### src/rtl/freq_meter_gated.sv
// freq_meter_gated: gated-window frequency meter for a sampled waveform.
// A hysteresis comparator around midscale turns samples into a square
// signal; its rising edges are counted over GATE_CYCLES clocks and the
// saturating count is published at the end of each window.
// Optional feature macro: FREQ_METER_AVG_EN (freq_out becomes the floor
// mean of the last four window counts, overflow the OR of their sat flags).
//
// state   | meaning
// IDLE    | not measuring; comparator tracks, counters held at zero
// MEASURE | gate window running, rising edges counted
module freq_meter_gated #(
  parameter int          SAMPLE_W    = 8,
  parameter int          CNT_W       = 13,
  parameter int unsigned GATE_CYCLES = 32'd50_000_000,
  parameter int          HYST        = 4
) (
  input  logic                clk,
  input  logic                rst_n,
  input  logic                en,
  input  logic [SAMPLE_W-1:0] sample_in,
  input  logic                sample_valid,
  output logic [CNT_W-1:0]    freq_out,
  output logic                freq_valid,
  output logic                overflow
);

  localparam int                  MID       = 1 << (SAMPLE_W - 1);
  localparam logic [SAMPLE_W-1:0] THR_HI    = SAMPLE_W'(MID + HYST);
  localparam logic [SAMPLE_W-1:0] THR_LO    = SAMPLE_W'(MID - HYST);
  localparam logic [31:0]         GATE_LAST = 32'(GATE_CYCLES - 32'd1);
  localparam logic [CNT_W-1:0]    CNT_MAX   = '1;

  typedef enum logic {IDLE, MEASURE} state_t;

  state_t             state_q, state_d;
  logic               sq_q, sq_d;
  logic [31:0]        gate_q, gate_d;
  logic [CNT_W-1:0]   count_q, count_d;
  logic               sat_q, sat_d;
  logic [CNT_W-1:0]   freq_out_q, freq_out_d;
  logic               freq_valid_q, freq_valid_d;
  logic               overflow_q, overflow_d;

  logic               rise;
  logic [CNT_W-1:0]   cnt_inc;
  logic               sat_inc;
  logic               window_close;

`ifdef FREQ_METER_AVG_EN
  logic [3:0][CNT_W-1:0] hist_cnt_q, hist_cnt_d;
  logic [3:0]            hist_sat_q, hist_sat_d;
  logic [CNT_W+1:0]      hist_sum;
`endif

  // Hysteresis comparator, rising-edge detect and saturating increment.
  always_comb begin
    sq_d = sq_q;
    if (sample_valid) begin
      if (sample_in >= THR_HI) begin
        sq_d = 1'b1;
      end else if (sample_in < THR_LO) begin
        sq_d = 1'b0;
      end
    end
    rise = sq_d & ~sq_q;
    if (rise && (count_q == CNT_MAX)) begin
      cnt_inc = count_q;
      sat_inc = 1'b1;
    end else begin
      cnt_inc = count_q + {{(CNT_W-1){1'b0}}, rise};
      sat_inc = sat_q;
    end
    window_close = (state_q == MEASURE) && en && (gate_q == GATE_LAST);
  end

  // Next-state, window counters and result publication.
  always_comb begin
    state_d      = state_q;
    gate_d       = '0;
    count_d      = '0;
    sat_d        = 1'b0;
    freq_valid_d = 1'b0;
    freq_out_d   = freq_out_q;
    overflow_d   = overflow_q;
`ifdef FREQ_METER_AVG_EN
    hist_cnt_d   = hist_cnt_q;
    hist_sat_d   = hist_sat_q;
    hist_sum     = '0;
`endif
    case (state_q)
      IDLE: begin
        if (en) state_d = MEASURE;
      end
      MEASURE: begin
        if (!en) begin
          state_d = IDLE;
        end else if (window_close) begin
          freq_valid_d = 1'b1;
`ifdef FREQ_METER_AVG_EN
          hist_cnt_d = {hist_cnt_q[2:0], cnt_inc};
          hist_sat_d = {hist_sat_q[2:0], sat_inc};
          hist_sum   = {2'b00, hist_cnt_d[0]} + {2'b00, hist_cnt_d[1]}
                     + {2'b00, hist_cnt_d[2]} + {2'b00, hist_cnt_d[3]};
          freq_out_d = hist_sum[CNT_W+1:2];
          overflow_d = |hist_sat_d;
`else
          freq_out_d = cnt_inc;
          overflow_d = sat_inc;
`endif
        end else begin
          gate_d  = gate_q + 32'd1;
          count_d = cnt_inc;
          sat_d   = sat_inc;
        end
      end
      default: state_d = IDLE;
    endcase
  end

  // State and datapath registers with synchronous active-low reset.
  always_ff @(posedge clk) begin
    if (!rst_n) begin
      state_q      <= IDLE;
      sq_q         <= 1'b0;
      gate_q       <= '0;
      count_q      <= '0;
      sat_q        <= 1'b0;
      freq_out_q   <= '0;
      freq_valid_q <= 1'b0;
      overflow_q   <= 1'b0;
`ifdef FREQ_METER_AVG_EN
      hist_cnt_q   <= '0;
      hist_sat_q   <= '0;
`endif
    end else begin
      state_q      <= state_d;
      sq_q         <= sq_d;
      gate_q       <= gate_d;
      count_q      <= count_d;
      sat_q        <= sat_d;
      freq_out_q   <= freq_out_d;
      freq_valid_q <= freq_valid_d;
      overflow_q   <= overflow_d;
`ifdef FREQ_METER_AVG_EN
      hist_cnt_q   <= hist_cnt_d;
      hist_sat_q   <= hist_sat_d;
`endif
    end
  end

  assign freq_out   = freq_out_q;
  assign freq_valid = freq_valid_q;
  assign overflow   = overflow_q;

endmodule

### config.mk
export PLATFORM = ihp-sg13g2
export DESIGN_NAME = freq_meter_gated
export DESIGN_NICKNAME = d
export VERILOG_FILES = /design/src/rtl/freq_meter_gated.sv
export SDC_FILE = /design/constraint.sdc
export NUM_CORES = 1
export LEC_CHECK = 0
export BUFFER_PORTS_ARGS = -buffer_cell sg13g2_buf_2
export CAP_MARGIN = 10
export CORE_UTILIZATION = 55
export DETAILED_ROUTE_END_ITERATION = 6
export GPL_ROUTABILITY_DRIVEN = 0
export HOLD_SLACK_MARGIN = 0.02
export PLACE_DENSITY = 0.76
export SLEW_MARGIN = 20
export SYNTH_ARGS = -nofsm -noshare
export SYNTH_HDL_FRONTEND = slang
export SYNTH_SLANG_ARGS = --single-unit
### constraint.sdc
create_clock -name clk -period 1.95 [get_ports clk]
set_clock_uncertainty 0.15 [all_clocks]
set_input_delay 0.39 -clock clk [delete_from_list [all_inputs] [get_ports clk]]
set_output_delay 0.39 -clock clk [all_outputs]
set_load 0.01 [all_outputs]
Word level (Yosys, flattened, before mapping)
Index checks and enable logic that the tools add are counted.

Latch bits: 0. Word-level logic and storage cells: 32. Bits in registers: 63. ROM bits: 0. Bits in writable memories: 0. Bits of input ports: 12. Memories: 0.

Magnitude comparators: 2. Shifts and indexed selects: 0. $add $sub $neg: 2. Div/mod/pow operators: 0. Bitwise logic cells: 5. Reductions and logical operators: 6. Mux-type cells: 7. Equal/unequal tests: 2. $mul: 0.

Operators with widths (number): $add 32x1->32 const B (1); $eq 32x26->1 const B (1); $add 13x1->13 (1); $eq 13x13->1 const B (1); $mux 13 (1); $ge 8x8->1 const B (1); $lt 8x7->1 const B (1); $mux 1 (6); $reduce_and 3->1 (2); $not 1->1 (4); $reduce_or 4->1 (1); $logic_and 1x1->1 (3); $and 1x1->1 (1).

Longest topological paths before layout
Gate-level depths: netlist of the first run.

Depth after elaboration: 7. Mapped depth: 8. Depth with buffers taken out: 5.

Worst setup path after synthesis of the first run
No wires, ideal clock.

Path type: register -> register. Start: register gate_q[2]. End: register gate_q[31]. Data arrival time: 1.197 ns. Path slack: 0.480 ns. Required time: 1.677 ns. Clock period less this slack: 1.470 ns. Path buffers: 2. Cell stages (with the launch flop): 8. Cell sequence: dfrbpq_1 -> nand4_1 -> or4_1 -> buf_2 -> or4_1 -> buf_1 -> or3_1 -> a21oi_1.

Longest elaborated chain between the ends: 3. Elaborated cells on any way between the ends: 4.

Ends and longest elaborated chain: from (decl) (RTL line 37) `logic [31:0] gate_q, gate_d;`; from (signal assigned) (RTL line 138) `gate_q <= gate_d;`; parallel branches: the longest is 3 deep, another holds $add 32x1->32.

Parallel ways; which one is timed is not known. A chain may end at the register's enable or synchronous reset.

Final worst setup path of the first run
Start: register gate_q[0]. End: register gate_q[29].

The elaborated chain is that of the path after synthesis.

==> results of run 1 <==
-- worst paths after layout --
check / endpoint / depth (start not counted)
setup reg to reg: gate_q[29] / 5
hold reg to reg: freq_out[5] / 2
setup / recovery: gate_q[29] / 5
hold / removal: state_q / 2
-- sequential cells by signal, summed over array words and instances (netlist names) --
signal / flops
freq_valid: 1
count_q: 13
state_q: 1
overflow: 1
sat_q: 1
freq_out: 13
gate_q: 32
sq_q: 1
-- synth_stat cells, types with 6 or more instances --
master	instances
a22oi_1	6
and4_1	6
nand3_1	19
o21ai_1	13
mux2_1	7
nor3_1	7
nand2b_1	7
nand4_1	20
xnor2_1	10
buf_1	10
nand2_1	14
dfrbpq_1	63
xor2_1	14
nor2_1	40
inv_1	17
and2_1	21
a21oi_1	25
a21o_1	6
and3_1	12
-- worst register-to-register path: cells and delay by family, from the launching register on --
| kind | cells | stage delay [ns] |
|---|---|---|
| AND/OR/NAND/NOR | 4 | 1.04 |
| flip-flops | 1 | 0.25 |
| AO/OA/AOI/OAI | 1 | 0.09 |
-- power groups by stage --
stage	sequential, mW	clock [mW]	combinational, mW
3_5_place_dp	1.77	0	0.0429
4_1_cts	1.75	0.988	0.0430
3_3_place_gp	1.77	0	0.0418
5_1_grt	1.75	1.05	0.0520
2_1_floorplan	1.77	0	0.0314
6_report	1.75	0.964	0.0454
-- metrics by stage --
| stage | worst slack, ns | cells | area, um2 | power (mW) |
|---|---|---|---|---|
| after detailed placement | 0.2858 | 431 | 6545 | 1.813 |
| after CTS | 0.2932 | 449 | 6942 | 2.784 |
| after global routing | 0.1712 | 449 | 6942 | 2.850 |
| final | 0.3040 | 449 | 6942 | 2.762 |
| after global placement | 0.3142 | 431 | 6545 | 1.812 |
| after floorplan | 0.4800 | 404 | 6358 | 1.801 |
-- cell type report --
class                      instances  area (um2)  share of cell area [%]
clock buffer                      17       391.9                   5.646
inverter                          17       92.53                   1.333
multi-input combinational        246        2560                   36.88
clock inverter                     1       5.443                 0.07841
tie                               63       457.2                   6.587
timing repair buffer              42       348.4                   5.018
sequential                        63        3086                   44.46
-- cells by family (layout without fill, tap and decap cells) --
group,Yosys count,after routing,synth area share [%]
AO/OA/AOI/OAI,50,50,8.227
XOR/XNOR,24,24,5.897
buffers and inverters,32,77,4.300
flip-flops,63,63,52.24
multiplexers,7,7,2.150
other,1,63,0.1229
AND/OR/NAND/NOR,165,165,27.06
-- routing by layer --
metal,GRT usage [%],routed length [um],vias to the layer above
Metal5,0,3,-
Metal1,-,-,1400
Metal4,0.1945,285,2
Metal3,10.17,3499,60
Metal2,18.69,5126,1103
==> results.json, run 1 <==
{
  "r2r-start": "gate_q[0]",
  "drtAntennaViolNets": 0,
  "final_cell_mix": "dfrbpq_1 (63), tiehi (63), nor2_1 (40)",
  "coreArea_um2": 10530,
  "cts_setup_buffers": 0,
  "antennaDiodeCount": 0,
  "relSlewSlack_pct": 85.10,
  "grt_pass1_wl_um": 15230,
  "slowest_delay_ns": 0.34,
  "tns_ns": 0,
  "syn_to_final_growth_pct": 17.51,
  "cts_buffers": 17,
  "drv_fanout": 1,
  "grt_use_total_pct": 6.986,
  "cts.sinks": 63,
  "die_area_um2": 19220,
  "reg2reg_slack_ns": 0.30,
  "fill_cells": 542,
  "yosys-top-cells-area": "dfrbpq_1 (52%), nor2_1 (4.9%), a21oi_1 (3.8%), nand4_1 (3.7%), xor2_1 (3.4%)",
  "cts_root_buf": "buf_4",
  "powerDensity_nw_per_um2": 397.9,
  "arrival_ns": 1.70,
  "hold_buffers": 0,
  "post-route-util_pct": 65.91,
  "min_path_type": "in2reg",
  "cp.required_ns": 2.00,
  "grt_pass1_vias": 2645,
  "comb_power_share_pct": 1.6,
  "p_leak_nw": 250.8,
  "initial_core_util_pct": 56.09,
  "fmax_ghz": 0.6075,
  "synth_cell_types": 28,
  "p_switching_mw": 0.3807,
  "clock_latency_ns": 0.33,
  "slowest_stage": "or4_1",
  "drtIter0Drc": 161,
  "nWellTaps": 0,
  "intPower_mw": 2.381,
  "hp-start": "en",
  "drv_slew": 0,
  "critical_path.top_delay_family": "simple AND/OR/NAND/NOR gates",
  "critPathLaunchType": "flop",
  "period_needed_ns": 1.646,
  "crit_fanout": 6,
  "cp_cell_sequence": "nand4_1, or4_1, nor4_1, nand3b_1, a21oi_1",
  "drcViolationCount": 0,
  "final_hold_viol_count": 0,
  "ys_seq_area_share_pct": 52.24,
  "p_sw_share_pct": 13.78,
  "antenna_found_initial": 0,
  "port_buffers": 24,
  "synth_seq_cells": 63,
  "cap_violations": 0,
  "row_count": 27,
  "p_seq_share_pct": 63.5,
  "violations": "fanout limit",
  "nets": 462,
  "endpoint_kind": "flop",
  "dp.final_hpwl_um": 6775,
  "timing.final.crit_share_pct": 84.41,
  "synth-main-ff-cell": "dfrbpq_1",
  "htreeDepth": 4,
  "synth_area_leader_cell": "dfrbpq_1",
  "grt_max_degree": 17,
  "synthesis.area_um2": 5908,
  "cp-startpoint": "gate_q[0]",
  "rsz0062_at_grt": "false",
  "cts_buffer_depth": 2,
  "setup_viol": 0,
  "vdd_drop_max_mv": 4.213,
  "vias": 2565,
  "pwr-share-clk_pct": 34.9,
  "syn_inst": 342,
  "ys_warn_count": 1,
  "avgSynthCellArea_um2": 17.27,
  "outcome": "complete, but fails checks",
  "path_buf_inv": 0,
  "cts-resized-gates": 0,
  "cts_tree": "built",
  "holdWs_ns": 0.06880,
  "grt_overflow": 0,
  "wl_um": 8915,
  "die_w_um": 138.6,
  "ios": 27,
  "tightest_slew_ns": 0.3737,
  "path_clk_slew_ns": 0.03,
  "critPathKind": "reg2reg",
  "wl_per_cell_um": 19.86,
  "layout-drive-gt1-share_pct": 9.800,
  "yosys.area.top_type_share_pct": 52.24,
  "via_per_inst": 5.713,
  "dr.pass1.iters": 7,
  "die_height_um": 138.6
}
Note: power is estimated with default switching activity, not from simulation.
==> run 2: changes to the inputs <==
--- a/config.mk
+++ b/config.mk
@@ -5,13 +5,14 @@
 export SDC_FILE = /design/constraint.sdc
 export NUM_CORES = 1
 export LEC_CHECK = 0
+export ABC_AREA = 1
 export BUFFER_PORTS_ARGS = -buffer_cell sg13g2_buf_2
 export CAP_MARGIN = 10
-export CORE_UTILIZATION = 55
+export CORE_UTILIZATION = 52
 export DETAILED_ROUTE_END_ITERATION = 6
 export GPL_ROUTABILITY_DRIVEN = 0
 export HOLD_SLACK_MARGIN = 0.02
-export PLACE_DENSITY = 0.76
+export PLACE_DENSITY = 0.77
 export SLEW_MARGIN = 20
 export SYNTH_ARGS = -nofsm -noshare
 export SYNTH_HDL_FRONTEND = slang
==> constraint.sdc (replaced) <==
create_clock -name clk -period 1.49 [get_ports clk]
set_clock_uncertainty 0.15 [all_clocks]
set_input_delay 0.298 -clock clk [delete_from_list [all_inputs] [get_ports clk]]
set_output_delay 0.298 -clock clk [all_outputs]
set_load 0.01 [all_outputs]
==> run 2 against run 1 <==
- the flow finishes with violations (fanout limit, setup timing)
- combinational power rose by 85%
- critical path type unchanged
- fmax fell by 19%
- total power rose by 37%
- sequential power rose by 31%
- routed wire length rose by 25%
- clock power rose by 47%
- critical path depth rose by 8
- largest cell class unchanged
==> results.json, run 2 <==
{
  "r2r-start": "gate_q[1]",
  "critPathLaunchType": "flop",
  "wl_per_cell_um": 20.71,
  "final_common_cell": "buf_1",
  "cts_buffers": 17,
  "worst_slack_ns": -0.5347,
  "dp.final_hpwl_um": 6779,
  "critPathKind": "reg2reg",
  "port_buffers": 24,
  "final_cell_mix": "buf_1 (94), tiehi (63), dfrbpq_1 (57)",
  "reg2regPathDepth": 13,
  "synth_area_leader_cell": "dfrbpq_1",
  "drcViolationCount": 0,
  "row_count": 26,
  "fmax_ghz": 0.4939,
  "avgSynthCellArea_um2": 15.98,
  "hp-start": "rst_n",
  "synth_seq_cells": 63,
  "totalPowerFinal_mw": 3.797,
  "vias": 2852,
  "synth-compound-area-share_pct": 7.410,
  "setup_viol": 57,
  "final_hold_viol_count": 0,
  "fill_cells": 346,
  "syn_to_final_growth_pct": 48.37,
  "yosys-top-cells-area": "dfrbpq_1 (59%), nor2_1 (10%), nor3_1 (5.7%), inv_1 (4.9%), a21oi_1 (4.8%)",
  "violations": "fanout limit, setup timing",
  "outcome": "complete, but fails checks",
  "synth-main-ff-cell": "dfrbpq_1",
  "vdd_drop_max_mv": 3.925,
  "rsz0062_at_grt": "true",
  "ys_seq_area_share_pct": 58.90,
  "grt_pass1_vias": 2597,
  "cts.sinks": 63,
  "yosysMostFrequentCell": "nor2_1",
  "die_area_um2": 18330,
  "htreeDepth": 4,
  "grt_overflow": 0,
  "multi_input_area_um2": 2150,
  "wl_um": 11140,
  "grt_pass1_wl_um": 15500,
  "comb_power_share_pct": 2.2,
  "timing.final.crit_share_pct": 135.9,
  "grt_use_total_pct": 7.646,
  "antenna_found_initial": 0,
  "arrival_ns": 2.09,
  "hold_path_depth": 5,
  "die_height_um": 135.4,
  "largest-register": "gate_q",
  "intPower_mw": 3.241,
  "antennaDiodeCount": 0,
  "period_needed_ns": 2.025,
  "powerDensity_nw_per_um2": 488.4,
  "syn_inst": 328,
  "die_w_um": 135.4,
  "synth_cell_types": 24,
  "dr.pass1.iters": 5,
  "synthesis.area_um2": 5240,
  "pwr-share-clk_pct": 37.4,
  "min_to": "gate_q[6]",
  "yosys-mux-area-fraction_pct": 0,
  "drv_slew": 0,
  "cap_violations": 0,
  "yosys.area.top_type_share_pct": 58.90,
  "relSlewSlack_pct": 91.96,
  "initial_core_util_pct": 53.40,
  "cts_buffer_depth": 2,
  "p_switching_mw": 0.5555,
  "pre_cts_slack_ns": -0.4821,
  "cts_root_buf": "buf_4",
  "grt_max_degree": 17,
  "crit_fanout": 4,
  "largest_register_ff_count": 32,
  "via_per_inst": 5.301,
  "ys_warn_count": 1,
  "synth_comb_area_leader": "simple AND/OR/NAND/NOR gates",
  "min_path_type": "in2reg",
  "clock_latency_ns": 0.33,
  "nWellTaps": 0,
  "synth_common_cells": "nor2_1 (72), dfrbpq_1 (63), inv_1 (47)",
  "p_sw_share_pct": 14.63,
  "p_seq_share_pct": 60.4,
  "reg2reg_slack_ns": -0.53,
  "path_clk_slew_ns": 0.03,
  "cts_tree": "built",
  "tightest_slew_ns": 0.2017,
  "layout-drive-gt1-share_pct": 27.51,
  "yosys.area_share.simple_pct": 26.59,
  "seqCellArea_um2": 3097,
  "ios": 27,
  "nets": 537,
  "r2r_end": "gate_q[31]",
  "drv_fanout": 1,
  "p_leak_nw": 189.7,
  "cp.required_ns": 1.55,
  "coreArea_um2": 9812,
  "drtIter0Drc": 215,
  "synthXorXnorAreaFrac_pct": 0.8310,
  "endpoint_kind": "flop",
  "drtAntennaViolNets": 0,
  "tns_ns": -8.083
}
==> run 2: cell count changes in the layout (fill, tap and decap cells not counted), sizes merged, moves of 8 or more <==
cell and change:
and2 -20, and3 -9, buf +94, inv +30, nand2 +8, nand3 -12
nand4 -12, nor2 +32, nor3 +31, xnor2 -8, xor2 -13
==> run 2: kinds of logic after synthesis <==
logic type      Yosys count
compound gates           42
xor+xnor                  3
buf+inv                  56
flops                    63
other cells               1
simple gates            163
==> run 2: metal layers <==
metal	global-route usage, %	wire length (um)	vias up
Metal2	22.16	6366	1239
Metal1	-	-	1467
Metal3	9.923	3798	146
Metal4	0	976	0
Metal5	0	0	-
==> run 2: area by class of cell <==
| class | count | area share, % |
|---|---|---|
| clock buffers | 31 | 6.348 |
| clock inverters | 1 | 0.07001 |
| inverters | 47 | 3.594 |
| multi-input cells | 208 | 27.65 |
| flip-flops and latches | 63 | 39.84 |
| tie cells | 63 | 5.881 |
| repair buffers | 125 | 16.62 |
==> run 2: worst max path at each step <==
stage                            end  startpoint  cells past startpoint
after global placement    gate_q[31]   gate_q[1]                     13
final                     gate_q[31]   gate_q[1]                     13
after global routing      gate_q[31]   gate_q[1]                     13
after floorplan           gate_q[31]   gate_q[1]                     13
after CTS                 gate_q[31]   gate_q[1]                     13
after detailed placement  gate_q[31]   gate_q[1]                     13
==> run 2: metrics by stage <==
step                utilization, %  area (um2)  hold slack, ns  instances
floorplan                        -        5744         0.09696        390
global placement             67.09        6583          0.1400        490
detailed placement           67.09        6583          0.1487        490
CTS                          75.37        7395         0.09630        536
global route                 79.23        7775          0.1378        538
finish                       79.23        7775          0.1456        538
==> run 2: timing repair <==
action | CTS | global route
endpoints found under the hold margin | 2 | 0
setup endpoints to repair | 56 | 59
resized for setup | 35 | 63
setup buffers | 24 | 14
hold buffers | 3 | 0
pin swaps | 8 | 22
==> run 2: power groups by stage <==
stage	clock network, mW	registers [mW]	logic (mW)
after CTS	1.43	2.29	0.0653
final	1.42	2.29	0.0842
after global routing	1.52	2.29	0.0928
after floorplan	0	2.32	0.0303
after detailed placement	0	2.32	0.0586
after global placement	0	2.32	0.0575
==> run 2: worst max-delay path: stages (launching register included) <==
cell and delay (ns):
dfrbpq_2 0.19, nand2_2 0.06, nor3_2 0.08, nand4_1 0.16, nor3_2 0.11, nand4_1 0.17, nor3_2 0.13, nand4_1 0.18
nor3_2 0.11, nand4_1 0.16, nor3_2 0.19, nand2_2 0.08, nand2b_2 0.04, nor2b_2 0.09
==> run 3: changes to the inputs <==
==> config.mk (replaced) <==
export PLATFORM = ihp-sg13g2
export DESIGN_NAME = freq_meter_gated
export DESIGN_NICKNAME = d
export VERILOG_FILES = /design/src/rtl/freq_meter_gated.sv
export SDC_FILE = /design/constraint.sdc
export NUM_CORES = 1
export LEC_CHECK = 0
export CAP_MARGIN = 10
export CORE_UTILIZATION = 55
export DETAILED_ROUTE_END_ITERATION = 6
export DONT_BUFFER_PORTS = 1
export GPL_ROUTABILITY_DRIVEN = 0
export HOLD_SLACK_MARGIN = 0.02
export PLACE_DENSITY = 0.76
export SLEW_MARGIN = 20
export SYNTH_ARGS = -nofsm -noshare
export SYNTH_HDL_FRONTEND = slang
export SYNTH_SLANG_ARGS = --single-unit
==> run 3 against run 2 <==
- the run still ends with fanout limit, setup timing unresolved
- hold slack got worse by 0.11 ns
- final cell count fell by 12%
- sequential power hardly changed
- clock power decreased by 11%
- global-route usage shrank 0.51 points
- register-to-register slack improved by 0.53 ns
- critical path depth is 7 lower
- routed wire length shrank 15%
- fmax grew 36%
- largest cell class unchanged
==> results.json, run 3 (synthesized netlist as in run 1, its figures left out) <==
{
  "nets": 487,
  "initial_core_util_pct": 56.09,
  "p_switching_mw": 0.4925,
  "dr_wl_metal4_um": 275,
  "wl_metal3_um": 3637,
  "p_sw_share_pct": 13.61,
  "pre_cts_slack_ns": -0.01455,
  "route.layer.metal2.wl_um": 5516,
  "htreeDepth": 4,
  "timing.final.crit_share_pct": 100.2,
  "cts_buffer_depth": 2,
  "layout-drive-gt1-share_pct": 10.34,
  "grt_overflow": 0,
  "grt_use_total_pct": 7.138,
  "violations": "fanout limit, setup timing",
  "nWellTaps": 0,
  "die_area_um2": 19220,
  "drv_slew": 0,
  "clock_latency_ns": 0.33,
  "grt_max_degree": 17,
  "final_hold_viol_count": 0,
  "tightest_slew_ns": 0.2121,
  "drtAntennaViolNets": 0,
  "pwr-share-clk_pct": 34.8,
  "drtIter0Drc": 202,
  "final_area_um2": 7305,
  "cts_buffers": 17,
  "cts.sinks": 63,
  "antennaDiodeCount": 0,
  "final_cells": 474,
  "period_needed_ns": 1.493,
  "dp.final_hpwl_um": 7051,
  "worst_slack_ns": -0.002846,
  "comb_power_share_pct": 1.8,
  "largest-register": "gate_q",
  "die_w_um": 138.6,
  "syn_to_final_growth_pct": 23.65,
  "outcome": "complete, but fails checks",
  "crit_top_cell": "or4_1",
  "min_path_type": "in2reg",
  "grt_pass1_vias": 2716,
  "vdd_drop_max_mv": 5.679,
  "drcViolationCount": 0,
  "dp.cells": 439,
  "relSlewSlack_pct": 91.54,
  "powerDensity_nw_per_um2": 495.3,
  "p_leak_nw": 238.6,
  "critical_path.top_delay_family": "simple AND/OR/NAND/NOR gates",
  "rsz0062_at_grt": "true",
  "vias": 2706,
  "p_seq_share_pct": 63.4,
  "cp.required_ns": 1.55,
  "ios": 27,
  "grt_pass1_wl_um": 15740,
  "wl_per_cell_um": 19.89,
  "antenna_found_initial": 0,
  "critPathKind": "reg2reg",
  "endpoint_kind": "flop",
  "wl_um": 9429,
  "final_cell_mix": "tiehi (63), dfrbpq_1 (58), buf_1 (43)",
  "path_clk_slew_ns": 0.03,
  "cts_root_buf": "buf_4",
  "fmax_ghz": 0.6699,
  "coreArea_um2": 10530,
  "dr.pass1.iters": 4,
  "port_buffers": 0,
  "largest_register_ff_count": 32,
  "cap_violations": 0,
  "critPathLaunchType": "flop",
  "slowest_delay_ns": 0.28,
  "path_buf_inv": 1,
  "via_per_inst": 5.709,
  "row_count": 27,
  "die_height_um": 138.6,
  "cp_cell_sequence": "nand4_1, buf_1, or4_1, or4_1, or3_1, a21oi_2",
  "crit_fanout": 6,
  "drv_fanout": 1,
  "arrival_ns": 1.55,
  "final_common_cell": "tiehi",
  "slowest_stage": "or4_1",
  "cts_tree": "built",
  "setup_viol": 1,
  "intPower_mw": 3.125,
  "placed_area_um2": 6659
}
run 3: worst paths after layout:
kind | from | end | slack (ns) | cells past startpoint
max reg2reg | gate_q[2] | gate_q[28] | -0.003 | 6
min reg2reg | gate_q[22] | gate_q[22] | 0.16 | 2
max | gate_q[2] | gate_q[28] | -0.003 | 6
min | rst_n | freq_out[6] | 0.04 | 2
run 3: power by group through the flow:
stage          sequential (mW)  clock, mW  combinational [mW]
3_3_place_gp              2.32          0              0.0491
2_1_floorplan             2.32          0              0.0411
5_1_grt                   2.29       1.37              0.0730
3_5_place_dp              2.32          0              0.0499
4_1_cts                   2.29       1.29              0.0611
6_report                  2.29       1.26              0.0647
run 3: what timing repair did:
action,in CTS,in global routing
hold buffers,5,0
endpoints found under the setup margin,9,48
pin swaps,5,31
resized for setup,1,21
hold endpoints to repair,12,0
setup buffers,1,11
run 3: per-stage QoR:
stage	hold WS (ns)	TNS [ns]	power (mW)	utilization [%]
6_report	0.03679	-0.002846	3.618	69.35
5_1_grt	0.02196	-0.6478	3.730	69.35
4_1_cts	0.03848	-0.00003209	3.643	67.86
3_5_place_dp	0.1558	-0.01962	2.366	63.22
3_3_place_gp	0.1501	0	2.365	63.22
2_1_floorplan	0.1334	0	2.357	-
run 3: final cells by class:
class / count / area (um2)
fill: 500 / 3228
clock inverter: 1 / 5.443
clock buffer: 17 / 391.9
tie: 63 / 457.2
multi-input combinational: 246 / 2587
sequential: 63 / 3095
timing repair buffer: 67 / 675.0
inverter: 17 / 92.53
run 3: per-layer routing:
metal | track usage (%) | share of wire (%) | vias up
Metal4 | 0.1215 | 2.9 | 0
Metal2 | 19.91 | 59 | 1196
Metal1 | - | - | 1452
Metal5 | 0 | 0 | -
Metal3 | 9.839 | 39 | 58
